$ cat config.mk
export PLATFORM = ihp-sg13g2
export DESIGN_NAME = matrix_3_3_mult_ctrl
export DESIGN_NICKNAME = d
export VERILOG_FILES = /design/src/rtl/matrix_pkg.sv /design/src/rtl/matrix_idx_counter.sv /design/src/rtl/matrix_3_3_mult_ctrl.sv
export SDC_FILE = /design/constraint.sdc
export NUM_CORES = 1
export LEC_CHECK = 0
export BUFFER_PORTS_ARGS = -buffer_cell sg13g2_buf_2
export CAP_MARGIN = 25
export CELL_PAD_IN_SITES_DETAIL_PLACEMENT = 1
export CELL_PAD_IN_SITES_GLOBAL_PLACEMENT = 1
export CORE_MARGIN = 17
export CORE_UTILIZATION = 40
export DETAILED_ROUTE_END_ITERATION = 8
export HOLD_SLACK_MARGIN = 0.12
export PLACE_DENSITY = 0.74
export SLEW_MARGIN = 20
export SYNTH_ARGS = -nofsm -noshare
export SYNTH_HDL_FRONTEND = slang
export SYNTH_SLANG_ARGS = --single-unit
$ cat constraint.sdc
create_clock -name clk -period 1.7 [get_ports clk]
set_input_delay 0.255 -clock clk [delete_from_list [all_inputs] [get_ports clk]]
set_output_delay 0.255 -clock clk [all_outputs]
set_load 0.005 [all_outputs]
$ cat src/rtl/matrix_pkg.sv
// Shared constants, state encoding and index helpers for the 3x3 matrix multiply controller.
package matrix_pkg;

    localparam int N    = 3;
    localparam int DW   = 3;
    localparam int ACCW = 8;
    localparam int IDXW = 2;

    localparam logic [1:0] S_IDLE  = 2'd0;
    localparam logic [1:0] S_RUN   = 2'd1;
    localparam logic [1:0] S_DRAIN = 2'd2;
    localparam logic [1:0] S_DONE  = 2'd3;

    typedef enum logic [1:0] {
        IDLE  = S_IDLE,
        RUN   = S_RUN,
        DRAIN = S_DRAIN,
        DONE  = S_DONE
    } state_t;

    function automatic logic is_last(input logic [IDXW-1:0] idx);
        return idx == IDXW'(N - 1);
    endfunction

endpackage

$ cat src/rtl/matrix_idx_counter.sv
// Nested i/j/k index counter: k steps within an element, j/i step per element in row-major order.
module matrix_idx_counter
    import matrix_pkg::*;
(
    input  logic            clk,
    input  logic            rst,
    input  logic            clr,
    input  logic            k_inc,
    input  logic            elem_adv,
    output logic [IDXW-1:0] i,
    output logic [IDXW-1:0] j,
    output logic [IDXW-1:0] k,
    output logic            k_last,
    output logic            elem_last
);

    always_ff @(posedge clk or posedge rst) begin
        if (rst) begin
            i <= '0;
            j <= '0;
            k <= '0;
        end else if (clr) begin
            i <= '0;
            j <= '0;
            k <= '0;
        end else if (elem_adv) begin
            k <= '0;
            if (is_last(j)) begin
                j <= '0;
                i <= is_last(i) ? '0 : i + 1'b1;
            end else begin
                j <= j + 1'b1;
            end
        end else if (k_inc) begin
            k <= k + 1'b1;
        end
    end

    assign k_last    = is_last(k);
    assign elem_last = is_last(i) && is_last(j);

endmodule

$ cat src/rtl/matrix_3_3_mult_ctrl.sv
// C = A x B sequencer: drives both ROM addresses, accumulates the 1-cycle-late products, emits C row-major.
module matrix_3_3_mult_ctrl
    import matrix_pkg::*;
(
    input  logic            clk,
    input  logic            rst,
    input  logic            start,
    output logic [IDXW-1:0] a_row,
    output logic [IDXW-1:0] a_col,
    output logic [IDXW-1:0] b_row,
    output logic [IDXW-1:0] b_col,
    input  logic [DW-1:0]   a_data,
    input  logic [DW-1:0]   b_data,
    output logic            c_valid,
    output logic [IDXW-1:0] c_row,
    output logic [IDXW-1:0] c_col,
    output logic [ACCW-1:0] c_data,
    output logic            busy,
    output logic            done
);

    state_t            state;
    state_t            state_nx;
    logic [IDXW-1:0]   i;
    logic [IDXW-1:0]   j;
    logic [IDXW-1:0]   k;
    logic              k_last;
    logic              elem_last;
    logic              ctr_clr;
    logic              k_inc;
    logic              elem_adv;
    logic [ACCW-1:0]   acc;
    logic [2*DW-1:0]   prod;
    logic [ACCW-1:0]   prod_ext;

    matrix_idx_counter u_idx (
        .clk       (clk),
        .rst       (rst),
        .clr       (ctr_clr),
        .k_inc     (k_inc),
        .elem_adv  (elem_adv),
        .i         (i),
        .j         (j),
        .k         (k),
        .k_last    (k_last),
        .elem_last (elem_last)
    );

    assign a_row = i;
    assign a_col = k;
    assign b_row = k;
    assign b_col = j;

    assign prod     = a_data * b_data;
    assign prod_ext = ACCW'(prod);
    assign busy     = (state != IDLE);

    // k holds at N-1 through DRAIN; the ROM data seen in DRAIN is the last product.
    always_comb begin
        state_nx = state;
        ctr_clr  = 1'b0;
        k_inc    = 1'b0;
        elem_adv = 1'b0;
        case (state)
            IDLE: begin
                ctr_clr = 1'b1;
                if (start) state_nx = RUN;
            end
            RUN: begin
                if (k_last) state_nx = DRAIN;
                else        k_inc    = 1'b1;
            end
            DRAIN: begin
                elem_adv = 1'b1;
                state_nx = elem_last ? DONE : RUN;
            end
            DONE: begin
                ctr_clr  = 1'b1;
                state_nx = IDLE;
            end
            default: state_nx = IDLE;
        endcase
    end

    always_ff @(posedge clk or posedge rst) begin
        if (rst) begin
            state   <= IDLE;
            acc     <= '0;
            c_valid <= 1'b0;
            c_row   <= '0;
            c_col   <= '0;
            c_data  <= '0;
            done    <= 1'b0;
        end else begin
            state   <= state_nx;
            c_valid <= 1'b0;
            done    <= (state == DONE);
            case (state)
                IDLE: acc <= '0;
                RUN: begin
                    // Data in the k=0 cycle still belongs to the previous address.
                    if (k != '0) acc <= acc + prod_ext;
                end
                DRAIN: begin
                    c_data  <= acc + prod_ext;
                    c_row   <= i;
                    c_col   <= j;
                    c_valid <= 1'b1;
                    acc     <= '0;
                end
                default: ;
            endcase
        end
    end

endmodule

### Word level (Yosys, flattened, before mapping)

Cells that the tools add are included.

* register bits: 30
* logic and storage cells: 57
* output and inout bits: 23

* multiplexer cells: 20
* $add $sub $neg: 4
* reductions and logical operators: 13
* equality and inequality tests: 9
* $mul: 1

Operators with widths (count)
* $mux 2: 13
* $pmux 8 s2: 1
* $eq 2x2->1 const B: 5
* $reduce_bool 2->1: 5
* $add 8x6->8: 1
* $mux 8: 1
* $pmux 2 s4: 1
* $add 2x1->2 const B: 3
* $mul 3x3->6: 1
* $ne 2x2->1 const B: 3
* $reduce_and 2->1: 3
* $mux 1: 4
* $reduce_or 2->1: 2
* $reduce_bool 3->1: 1
* $eq 2x1->1 const B: 1
* $logic_not 2->1: 1
* $logic_and 1x1->1: 1

### Depth between registers and ports, before layout

Gate-level depths: netlist (run 1).

* word-level depth: 6
* mapped depth: 11

### Cells and area by module

A second synthesis (run 1) with hierarchy kept.

* cell total of the unflattened synthesis: 227
* area, all modules: 3508.9 um^2

Modules (own cells, without submodules)
* matrix_3_3_mult_ctrl: area an instance 2984.5 um^2, cells each 197, times used 1
* matrix_idx_counter: area an instance 524.4 um^2, cells each 30, times used 1

### Least setup slack after synthesis (run 1)

Ideal clock, no wire load.

* path type: in2reg
* start: input b_data[1]
* end: register c_data[6]
* required time: 1.572 ns
* arrival: 1.544 ns
* stages: 10
* slack: 0.028 ns
* setup time: 0.128 ns
* cell sequence: buf_8 -> nand2_2 -> xor2_1 -> xor2_1 -> mux2_2 -> a221oi_1 -> a221oi_1 -> buf_2 -> xnor2_1 -> o21ai_1

* cells in the longest elaborated chain, start to end: 2

Ends and longest elaborated chain
* from (decl): line matrix_3_3_mult_ctrl.sv:13 `input logic [DW-1:0] b_data,`
* $mul 3x3->6: line matrix_3_3_mult_ctrl.sv:54 `assign prod = a_data * b_data;`
* $add 8x6->8: line matrix_3_3_mult_ctrl.sv:105 `c_data <= acc + prod_ext;`
* to (signal assigned): line matrix_3_3_mult_ctrl.sv:105
* to (decl): line matrix_3_3_mult_ctrl.sv:17 `output logic [ACCW-1:0] c_data,`

No other way between the ends.
A chain may end at the register's enable or synchronous reset.

### Final worst setup path (run 1)

* start: register acc[0]
* end: register acc[4]

* cells in the longest elaborated chain, start to end: 3

Ends and longest elaborated chain
* from (decl): line matrix_3_3_mult_ctrl.sv:32 `logic [ACCW-1:0] acc;`
* from (signal assigned): line matrix_3_3_mult_ctrl.sv:102 `if (k != '0) acc <= acc + prod_ext;`
* $add 8x6->8: line matrix_3_3_mult_ctrl.sv:102
* $mux 8: line matrix_3_3_mult_ctrl.sv:102
* $pmux 8 s2: line matrix_3_3_mult_ctrl.sv:98 `case (state)`

No other way between the ends. The select of a mux whose other input is x is not followed.

==> results of run 1 <==
-- worst max-delay path, stage by stage (launching register included) --
cell	delay, ps
dfrbpq_1	230
a21oi_1	110
o21ai_1	80
a221oi_1	160
buf_2	120
buf_1	100
a21o_1	90
o21ai_1	70
a221oi_1	240
mux2_1	210
o21ai_1	40
-- stage by stage --
stage / total power [mW] / TNS [ps] / utilization [%] / hold slack (ps)
2_1_floorplan: 1.86 / 0 / - / 270
3_3_place_gp: 2.16 / -245 / 48.2 / 273
3_5_place_dp: 2.20 / -1040 / 48.2 / 280
4_1_cts: 2.58 / 0 / 49.9 / 221
5_1_grt: 2.74 / 0 / 50.3 / 219
6_report: 2.56 / 0 / 50.3 / 226
-- path summary, 6_finish.rpt --
check	to	start	depth (start not counted)	slack, ps
setup reg to reg	acc[4]$_DFFE_PP0P_	acc[0]$_DFFE_PP0P_	10	120
setup / recovery	acc[4]$_DFFE_PP0P_	acc[0]$_DFFE_PP0P_	10	120
hold / removal	state[0]$_DFFE_PP0P_	start	3	230
max in group asynchronous	c_col[0]$_DFFE_PP0P_	rst	3	1050
min in group asynchronous	c_row[1]$_DFFE_PP0P_	rst	2	350
hold reg to reg	c_data[3]$_DFFE_PP0P_	c_data[3]$_DFFE_PP0P_	2	280
-- where the power goes --
| group | total (mW) | switching [mW] | internal, mW |
|---|---|---|---|
| clock | 0.370 | 0.173 | 0.197 |
| combinational | 0.843 | 0.451 | 0.392 |
| sequential | 1.35 | 0.110 | 1.24 |
| total | 2.56 | 0.735 | 1.82 |
-- flip-flops by register name, indices dropped and copies added, names as in the netlist --
name,cells
c_valid,1
acc,8
c_row,2
u_idx.i,2
state,2
c_col,2
u_idx.k,2
c_data,8
done,1
u_idx.j,2
-- layout make-up --
class                           instances  area [um2]  area share [%]
Clock inverter                          2        10.9           0.253
Inverter                               14        76.2            1.77
Sequential cell                        30        1470            34.1
Timing Repair Buffer                   88         711            16.5
Clock buffer                            9         131            3.03
Multi-Input combinational cell        183        1910            44.4
-- cell families (layout without fill, tap and decap cells) --
kind of cell	count (synthesis)	count (layout)
and+or+nand+nor	96	96
AOI/OAI and AO/OA	61	61
DFF	30	30
buffers and inverters	29	113
xor gates and xnor gates	15	15
muxes	11	11
-- routing by layer --
layer / wire length, um / part of all wire [%] / up-vias / track usage (%)
Metal5: 0 / 0 / - / 0
Metal2: 4530 / 59 / 871 / 17.6
Metal1: - / - / 1025 / -
Metal3: 3130 / 41 / 18 / 9.98
Metal4: 47 / 0.61 / 0 / 0
-- placed cells by master, fill, tap and decap left out --
master / synthesis / layout
nand4_1: 5 / 5
a21oi_1: 18 / 17
or4_1: 1 / 1
buf_1: 5 / 48
nor2_1: 20 / 20
nand2b_1: 11 / 11
and2_1: 4 / 4
nand2_2: 1 / 1
and3_1: 3 / 3
nor2_2: 1 / 1
a221oi_1: 8 / 8
nor2b_1: 2 / 2
a21oi_2: 0 / 1
xnor2_1: 8 / 8
buf_2: 6 / 40
nand2_1: 23 / 23
a22oi_1: 2 / 2
dfrbpq_1: 30 / 30
and4_1: 2 / 2
mux2_2: 2 / 2
xor2_1: 7 / 7
buf_4: 1 / 9
nor3_1: 4 / 4
or2_2: 2 / 2
and2_2: 1 / 1
a21o_1: 8 / 8
or3_1: 1 / 1
or2_1: 5 / 5
nand3b_1: 4 / 4
nand3_1: 6 / 6
inv_1: 14 / 16
mux2_1: 9 / 9
o21ai_1: 25 / 25
-- repair_timing --
action / in CTS / in global routing
setup buffers: 0 / 3
endpoints found under the setup margin: 0 / 6
gates resized for setup: 0 / 1
==> flow_summary.yaml, run 1 <==
logic_synthesis:
  muxShareOfSynthArea_pct: 5.60
  synth_warnings: 1
  post_synth_main_area_contributors: "dfrbpq_1 41%, o21ai_1 6.3%, nand2_1 4.6%"
  synthXorXnorAreaFrac_pct: 6.00
  post_synth.cell_area_avg_um2: 15.0
  synth.ff_latch_count: 30
  synthMostInstantiatedCell: "dfrbpq_1"
  yosys.area.top_type: "dfrbpq_1"
  ys.flop_type: "dfrbpq_1"
  synth_compound_gate_area_share_pct: 17.3
  netlist_top_cells_count: "30 x dfrbpq_1, 25 x o21ai_1, 23 x nand2_1, 20 x nor2_1, 18 x a21oi_1"
  synth_area_um2: 3630
  mappedNetlistNets: 251
  yosys_cell_types: 33
  synthSimpleGateAreaFrac_pct: 23.6
  synth_seq_area_share_pct: 40.5
  post_synth_inst_count: 242
  main_combinational_cell_family_by_area_after_synthesis: "simple AND/OR/NAND/NOR gates"
  synth_largest_type_area_fraction_pct: 40.5
critical_path:
  cp-start-kind: "flop"
  crit_type: "flop to flop"
  timing.critical_path.arrival_ps: 1670
  worst-endpoint-required_ps: 1790
  setup.worst_path.end_class: "flop"
  cp_max_fo: 6
timing:
  clock-skew-final_ps: 4.92
  final_max_slew_viol_count: 0
  rsz_0062_raised_after_global_routing: "false"
  hold_viol: 0
  drv_fanout: 0
  fmaxAchievable_mhz: 633
  setup_viol: 0
  worst_slew_margin_rel_pct: 91.0
  max_slew.worst_pin.slew_ps: 225
  final.setup.worst_slack_ps: 119
  final.min_clock_period_ps: 1580
  timing.final.crit_share_pct: 93.0
clock_network:
  clockBufferDepth: 2
  clock_tree.root_cell: "buf_4"
  h-tree-depth: 3
  numClockSinks: 30
  clk_transition_reported_paths_ps: 40
  clkLatencyLatePin_ps: 220
  cts_tree: "done"
  cts.hold.buffers_added: 0
  cts_made_buffers: 9
floorplan:
  effective_utilization_at_floorplan_pct: 42.3
  fp.dieH_um: 129
  core_area_um2: 8580
  placementRows: 24
  num_tap_cells: 0
  floorplan.io_pins: 32
  die-width_um: 129
  die_area_um2: 16700
drt:
  detail_route.wirelength_um: 7710
  drt_first_pass_iters: 4
  route.detailed.drc: 0
  wl_per_cell_um: 23.6
  initial_drc_count: 90
  viasPerCell: 5.87
  vias: 1914
  postRouteAntennaNets: 0
power_and_ir_drop:
  leakage_power_summed_over_all_cells_nw: 255
  largest_vdd_supply_drop_mv: 8.60
  p_per_area_nw_per_um2: 594
flow_run:
  cap_violations: 0
global_route:
  grt_usage_pct: 6.66
  number_of_antenna_violations_at_the_first_check_in_global_routing: 0
  grt_first_pass_wirelength_um: 12400
  globalRoute.totalOverflow: 0
  vias_in_the_first_global_route: 2013
  grt_max_degree: 9
final_layout:
  antenna_cells_inserted: 0
  final_area_um2: 4310
  instances_no_fill: 326
  nNetsFinal: 335
  area_growth_syn_to_layout_pct: 18.8
  fillers: 629
  drive_above_1_share_pct: 17.5
worst_hold_path:
  timing.hold.worst.class: "input port to flop"
placement:
  placed_cells: 312
  placement.io_buffers: 31
  place_worst_setup_slack_ps: -185
  cell_area_after_placement_um2: 4140
  place_congestion: 0.436
  dp.final_hpwl_um: 6140
outcome:
  status: "finished, final reports clean"
Power figures use the tool's default switching activity.
==> run 2, diff against run 1 <==
- CORE_UTILIZATION: 40 -> 41
- HOLD_SLACK_MARGIN: 0.12 -> default
- PLACE_DENSITY: 0.74 -> 0.76
- RECOVER_POWER: default -> 100
==> flow_summary.yaml, run 2 (synthesis results as in run 1) <==
outcome:
  status: "finished, final reports clean"
worst_hold_path:
  timing.hold.worst.class: "input port to flop"
  hold-path-endpoint: "state[0]$_DFFE_PP0P_"
  hold_start: "start"
  hold_depth: 3
timing:
  worst_slew_margin_rel_pct: 88.6
  rsz_0062_raised_after_global_routing: "false"
  clock-skew-final_ps: 3.41
  max_slew.worst_pin.slew_ps: 286
  hold_viol: 0
  hold_ws_ps: 240
  setup_viol: 0
  timing.final.crit_share_pct: 92.1
  fmaxAchievable_mhz: 639
  totalNegativeSetupSlack_ps: 0
  drv_fanout: 0
  final.min_clock_period_ps: 1570
  final_max_slew_viol_count: 0
clock_network:
  cts.hold.buffers_added: 0
  cts_made_buffers: 9
  numClockSinks: 30
  clk_transition_reported_paths_ps: 40
  clkLatencyLatePin_ps: 220
  clockBufferDepth: 2
  postCtsSetupRepairBufs: 0
  h-tree-depth: 3
  clock_tree.root_cell: "buf_4"
  cts_tree: "done"
floorplan:
  placementRows: 24
  die_area_um2: 16400
  effective_utilization_at_floorplan_pct: 42.7
  die-width_um: 128
  num_tap_cells: 0
  fp.dieH_um: 128
  floorplan.io_pins: 32
  core_area_um2: 8490
drt:
  vias: 1855
  wl_per_cell_um: 22.5
  viasPerCell: 5.80
  initial_drc_count: 86
  detail_route.wirelength_um: 7200
  metal4_wirelength_um: 33
  highest-signal-layer: "Metal4"
  drt_first_pass_iters: 4
  route.detailed.drc: 0
  metal3_routed_wl_um: 3110
  wl_metal2_um: 4060
  postRouteAntennaNets: 0
placement:
  dp.final_hpwl_um: 5900
  placement.io_buffers: 31
  place_congestion: 0.436
global_route:
  globalRoute.totalOverflow: 0
  number_of_antenna_violations_at_the_first_check_in_global_routing: 0
  grt_first_pass_wirelength_um: 11800
  vias_in_the_first_global_route: 1981
  grt_usage_pct: 6.43
  grt_max_degree: 9
power_and_ir_drop:
  leakage_power_summed_over_all_cells_nw: 250
  p_per_area_nw_per_um2: 591
  largest_vdd_supply_drop_mv: 4.77
final_layout:
  antenna_cells_inserted: 0
  layout_top_registers: "acc: 8 flops, c_data: 8 flops"
  drive_above_1_share_pct: 9.69
  nNetsFinal: 329
  final_core_utilization_pct: 49.6
  mostFrequentLayoutCell: "buf_1"
  area_growth_syn_to_layout_pct: 16.1
  layout_common_cells: "66 x buf_1, 30 x dfrbpq_1, 25 x o21ai_1, 23 x nand2_1, 21 x nor2_1"
flow_run:
  cap_violations: 0
critical_path:
  regToRegEndpoint: "acc[5]$_DFFE_PP0P_"
  worst-endpoint-required_ps: 1800
  cp-start-kind: "flop"
  reg2reg_depth: 7
  timing.critical_path.arrival_ps: 1670
  ff2ff_setup_slack_ps: 130
  setup.worst_path.end_class: "flop"
  regToRegStartpoint: "acc[3]$_DFFE_PP0P_"
  crit_type: "flop to flop"
  cp_max_fo: 8
## run 2: cell types whose count changed in the layout (fill, tap and decap cells not counted), sizes merged
cell and delta:
buf -6
## run 2: metrics by stage
stage | std cells | area [um2] | worst slack, ps | power, mW
after floorplan | 242 | 3630 | 27.8 | 1.86
after global placement | 309 | 4120 | -55.8 | 2.16
after detailed placement | 309 | 4120 | -127 | 2.19
after CTS | 320 | 4260 | 113 | 2.55
after global routing | 320 | 4210 | 3.65 | 2.66
final | 320 | 4210 | 134 | 2.49
## run 2: how the worst max path moves through the flow
stage,startpoint,to
4_1_cts,a_data[2],acc[5]$_DFFE_PP0P_
5_1_grt,acc[3]$_DFFE_PP0P_,c_data[7]$_DFFE_PP0P_
6_report,acc[3]$_DFFE_PP0P_,acc[5]$_DFFE_PP0P_
2_1_floorplan,b_data[1],c_data[6]$_DFFE_PP0P_
3_3_place_gp,a_data[2],acc[5]$_DFFE_PP0P_
3_5_place_dp,a_data[2],acc[5]$_DFFE_PP0P_
## run 2: routing by layer
metal	track usage, %	vias up
Metal5	0	-
Metal1	-	1016
Metal4	0	0
Metal2	16.0	831
Metal3	10.3	8
## run 2: final cells by class
class / count / area (um2)
fillers: 641 / 4280
clock inverters: 2 / 10.9
clock buffers: 9 / 131
inverters: 14 / 76.2
multi-input cells: 183 / 1900
repair buffers: 82 / 624
flip-flops and latches: 30 / 1470
## run 2: repair_timing
| action | in CTS | in global routing |
|---|---|---|
| resized for setup | 0 | 0 |
| hold endpoints to repair | 0 | 0 |
| setup endpoints to repair | 0 | 2 |
## run 2: power by group
part           switching, mW  internal (mW)  total (mW)
sequential            0.0973           1.24        1.33
clock                  0.164          0.196       0.361
combinational          0.442          0.353       0.796
total                  0.704           1.79        2.49
## run 2: critical path, cell delays in order (launching register included)
cell and delay (ps):
dfrbpq_1 300, xor2_1 240, mux2_2 230, a221oi_1 180
buf_1 120, o21ai_1 80, a21oi_1 110, mux2_1 180
==> run 3, diff against run 2 <==
- CELL_PAD_IN_SITES_DETAIL_PLACEMENT: 1 -> 0
- CELL_PAD_IN_SITES_GLOBAL_PLACEMENT: 1 -> 2
- CORE_UTILIZATION: 41 -> 34
- TNS_END_PERCENT: default -> 20
==> flow_summary.yaml, run 3 (synthesis results as in run 1) <==
global_route:
  grt_first_pass_wirelength_um: 11700
  number_of_antenna_violations_at_the_first_check_in_global_routing: 0
  grt_max_degree: 9
  grt_usage_pct: 5.43
  globalRoute.totalOverflow: 0
  vias_in_the_first_global_route: 1946
worst_hold_path:
  hold_start: "start"
  hold_depth: 3
  timing.hold.worst.class: "input port to flop"
  hold-path-endpoint: "state[0]$_DFFE_PP0P_"
critical_path:
  cp_max_fo: 8
  crit_type: "input port to flop"
  setup.worst_path.end_class: "flop"
  regToRegEndpoint: "acc[5]$_DFFE_PP0P_"
  regToRegStartpoint: "acc[0]$_DFFE_PP0P_"
  reg2reg_depth: 10
  cp-start-kind: "input port"
  worst-endpoint-required_ps: 1810
  ff2ff_setup_slack_ps: 170
  timing.critical_path.arrival_ps: 1690
final_layout:
  drive_above_1_share_pct: 10.1
  fillers: 679
  seqCellArea_um2: 1470
  layout_common_cells: "80 x buf_1, 30 x dfrbpq_1, 25 x o21ai_1, 23 x nand2_1, 21 x nor2_1"
  mostFrequentLayoutCell: "buf_1"
  area_growth_syn_to_layout_pct: 20.9
  final_core_utilization_pct: 43.5
  multiInputGateArea_um2: 1900
  antenna_cells_inserted: 0
  layout_top_registers: "acc: 8 flops, c_data: 8 flops"
  final_area_um2: 4390
  nNetsFinal: 346
  instances_no_fill: 337
drt:
  detail_route.wirelength_um: 7010
  wl_metal2_um: 3760
  postRouteAntennaNets: 0
  drt_first_pass_iters: 4
  metal4_wirelength_um: 30
  viasPerCell: 5.63
  vias: 1898
  initial_drc_count: 65
  wl_per_cell_um: 20.8
  route.detailed.drc: 0
  metal3_routed_wl_um: 3230
placement:
  place_worst_setup_slack_ps: -116
  dp.final_hpwl_um: 5660
  place_congestion: 0.471
  cell_area_after_placement_um2: 4290
  placed_cells: 325
  placement.io_buffers: 31
timing:
  final_max_slew_viol_count: 0
  totalNegativeSetupSlack_ps: 0
  fmaxAchievable_mhz: 630
  final.min_clock_period_ps: 1590
  clock-skew-final_ps: 2.94
  hold_ws_ps: 233
  worst_slew_margin_rel_pct: 90.3
  hold_viol: 0
  final.setup.worst_slack_ps: 113
  setup_viol: 0
  rsz_0062_raised_after_global_routing: "false"
  drv_fanout: 0
  timing.final.crit_share_pct: 93.3
  max_slew.worst_pin.slew_ps: 243
power_and_ir_drop:
  p_seq_share_pct: 53.4
  combPwrFrac_pct: 32.0
  p_per_area_nw_per_um2: 569
  largest_vdd_supply_drop_mv: 4.66
  leakage_power_summed_over_all_cells_nw: 366
  internal-power_mw: 1.80
  switching_power_mw: 0.695
  power_frac_clock_pct: 14.6
  switching_share_pct: 27.8
  totalPowerFinal_mw: 2.50
clock_network:
  clk_transition_reported_paths_ps: 40
  h-tree-depth: 3
  cts_made_buffers: 9
  cts.hold.buffers_added: 0
  postCtsSetupRepairBufs: 0
  clkLatencyLatePin_ps: 220
  numClockSinks: 30
  cts_resized: 0
  cts_tree: "done"
  clockBufferDepth: 2
  clock_tree.root_cell: "buf_4"
outcome:
  status: "finished, final reports clean"
floorplan:
  core_area_um2: 10100
  effective_utilization_at_floorplan_pct: 35.9
  die-width_um: 137
  fp.dieH_um: 137
  placementRows: 26
  num_tap_cells: 0
  die_area_um2: 18900
  floorplan.io_pins: 32
flow_run:
  cap_violations: 0
## run 3: cell count changes in the layout (fill, tap and decap cells not counted), sizes merged
| cell | delta |
|---|---|
| buf | +17 |
## run 3: worst max-delay path: stages
cell	delay (ps)
buf_2	100
buf_2	100
nand2_1	70
o21ai_1	130
buf_2	150
nand2_1	60
mux2_2	160
a221oi_1	170
buf_1	120
o21ai_1	90
a21oi_1	110
mux2_1	180
## run 3: power by group through the flow
stage / sequential, mW / clock (mW) / combinational [mW]
after floorplan: 1.32 / 0 / 0.538
after detailed placement: 1.35 / 0 / 0.851
after global placement: 1.35 / 0 / 0.839
final: 1.33 / 0.365 / 0.800
after CTS: 1.34 / 0.378 / 0.853
after global routing: 1.36 / 0.413 / 0.924
## run 3: cell type report
cell class	count	area share, %
Timing Repair Buffer	99	18.2
Inverter	14	1.74
Multi-Input combinational cell	183	43.4
Clock buffer	9	2.98
Clock inverter	2	0.248
Sequential cell	30	33.5
## run 3: metal layers
layer   part of all wire (%)  vias up  global-route usage (%)
Metal1                     -     1046                       -
Metal2                    54      844                    13.5
Metal3                    46        8                    8.82
Metal4                  0.43        0                       0
Metal5                     0        -                       0
## run 3: how the worst max path moves through the flow
stage	to	start	depth (start not counted)
after floorplan	c_data[6]$_DFFE_PP0P_	b_data[1]	10
after global placement	acc[5]$_DFFE_PP0P_	a_data[1]	10
after detailed placement	acc[5]$_DFFE_PP0P_	a_data[1]	10
after CTS	acc[5]$_DFFE_PP0P_	a_data[1]	10
after global routing	acc[5]$_DFFE_PP0P_	a_data[0]	12
final	acc[5]$_DFFE_PP0P_	a_data[0]	12
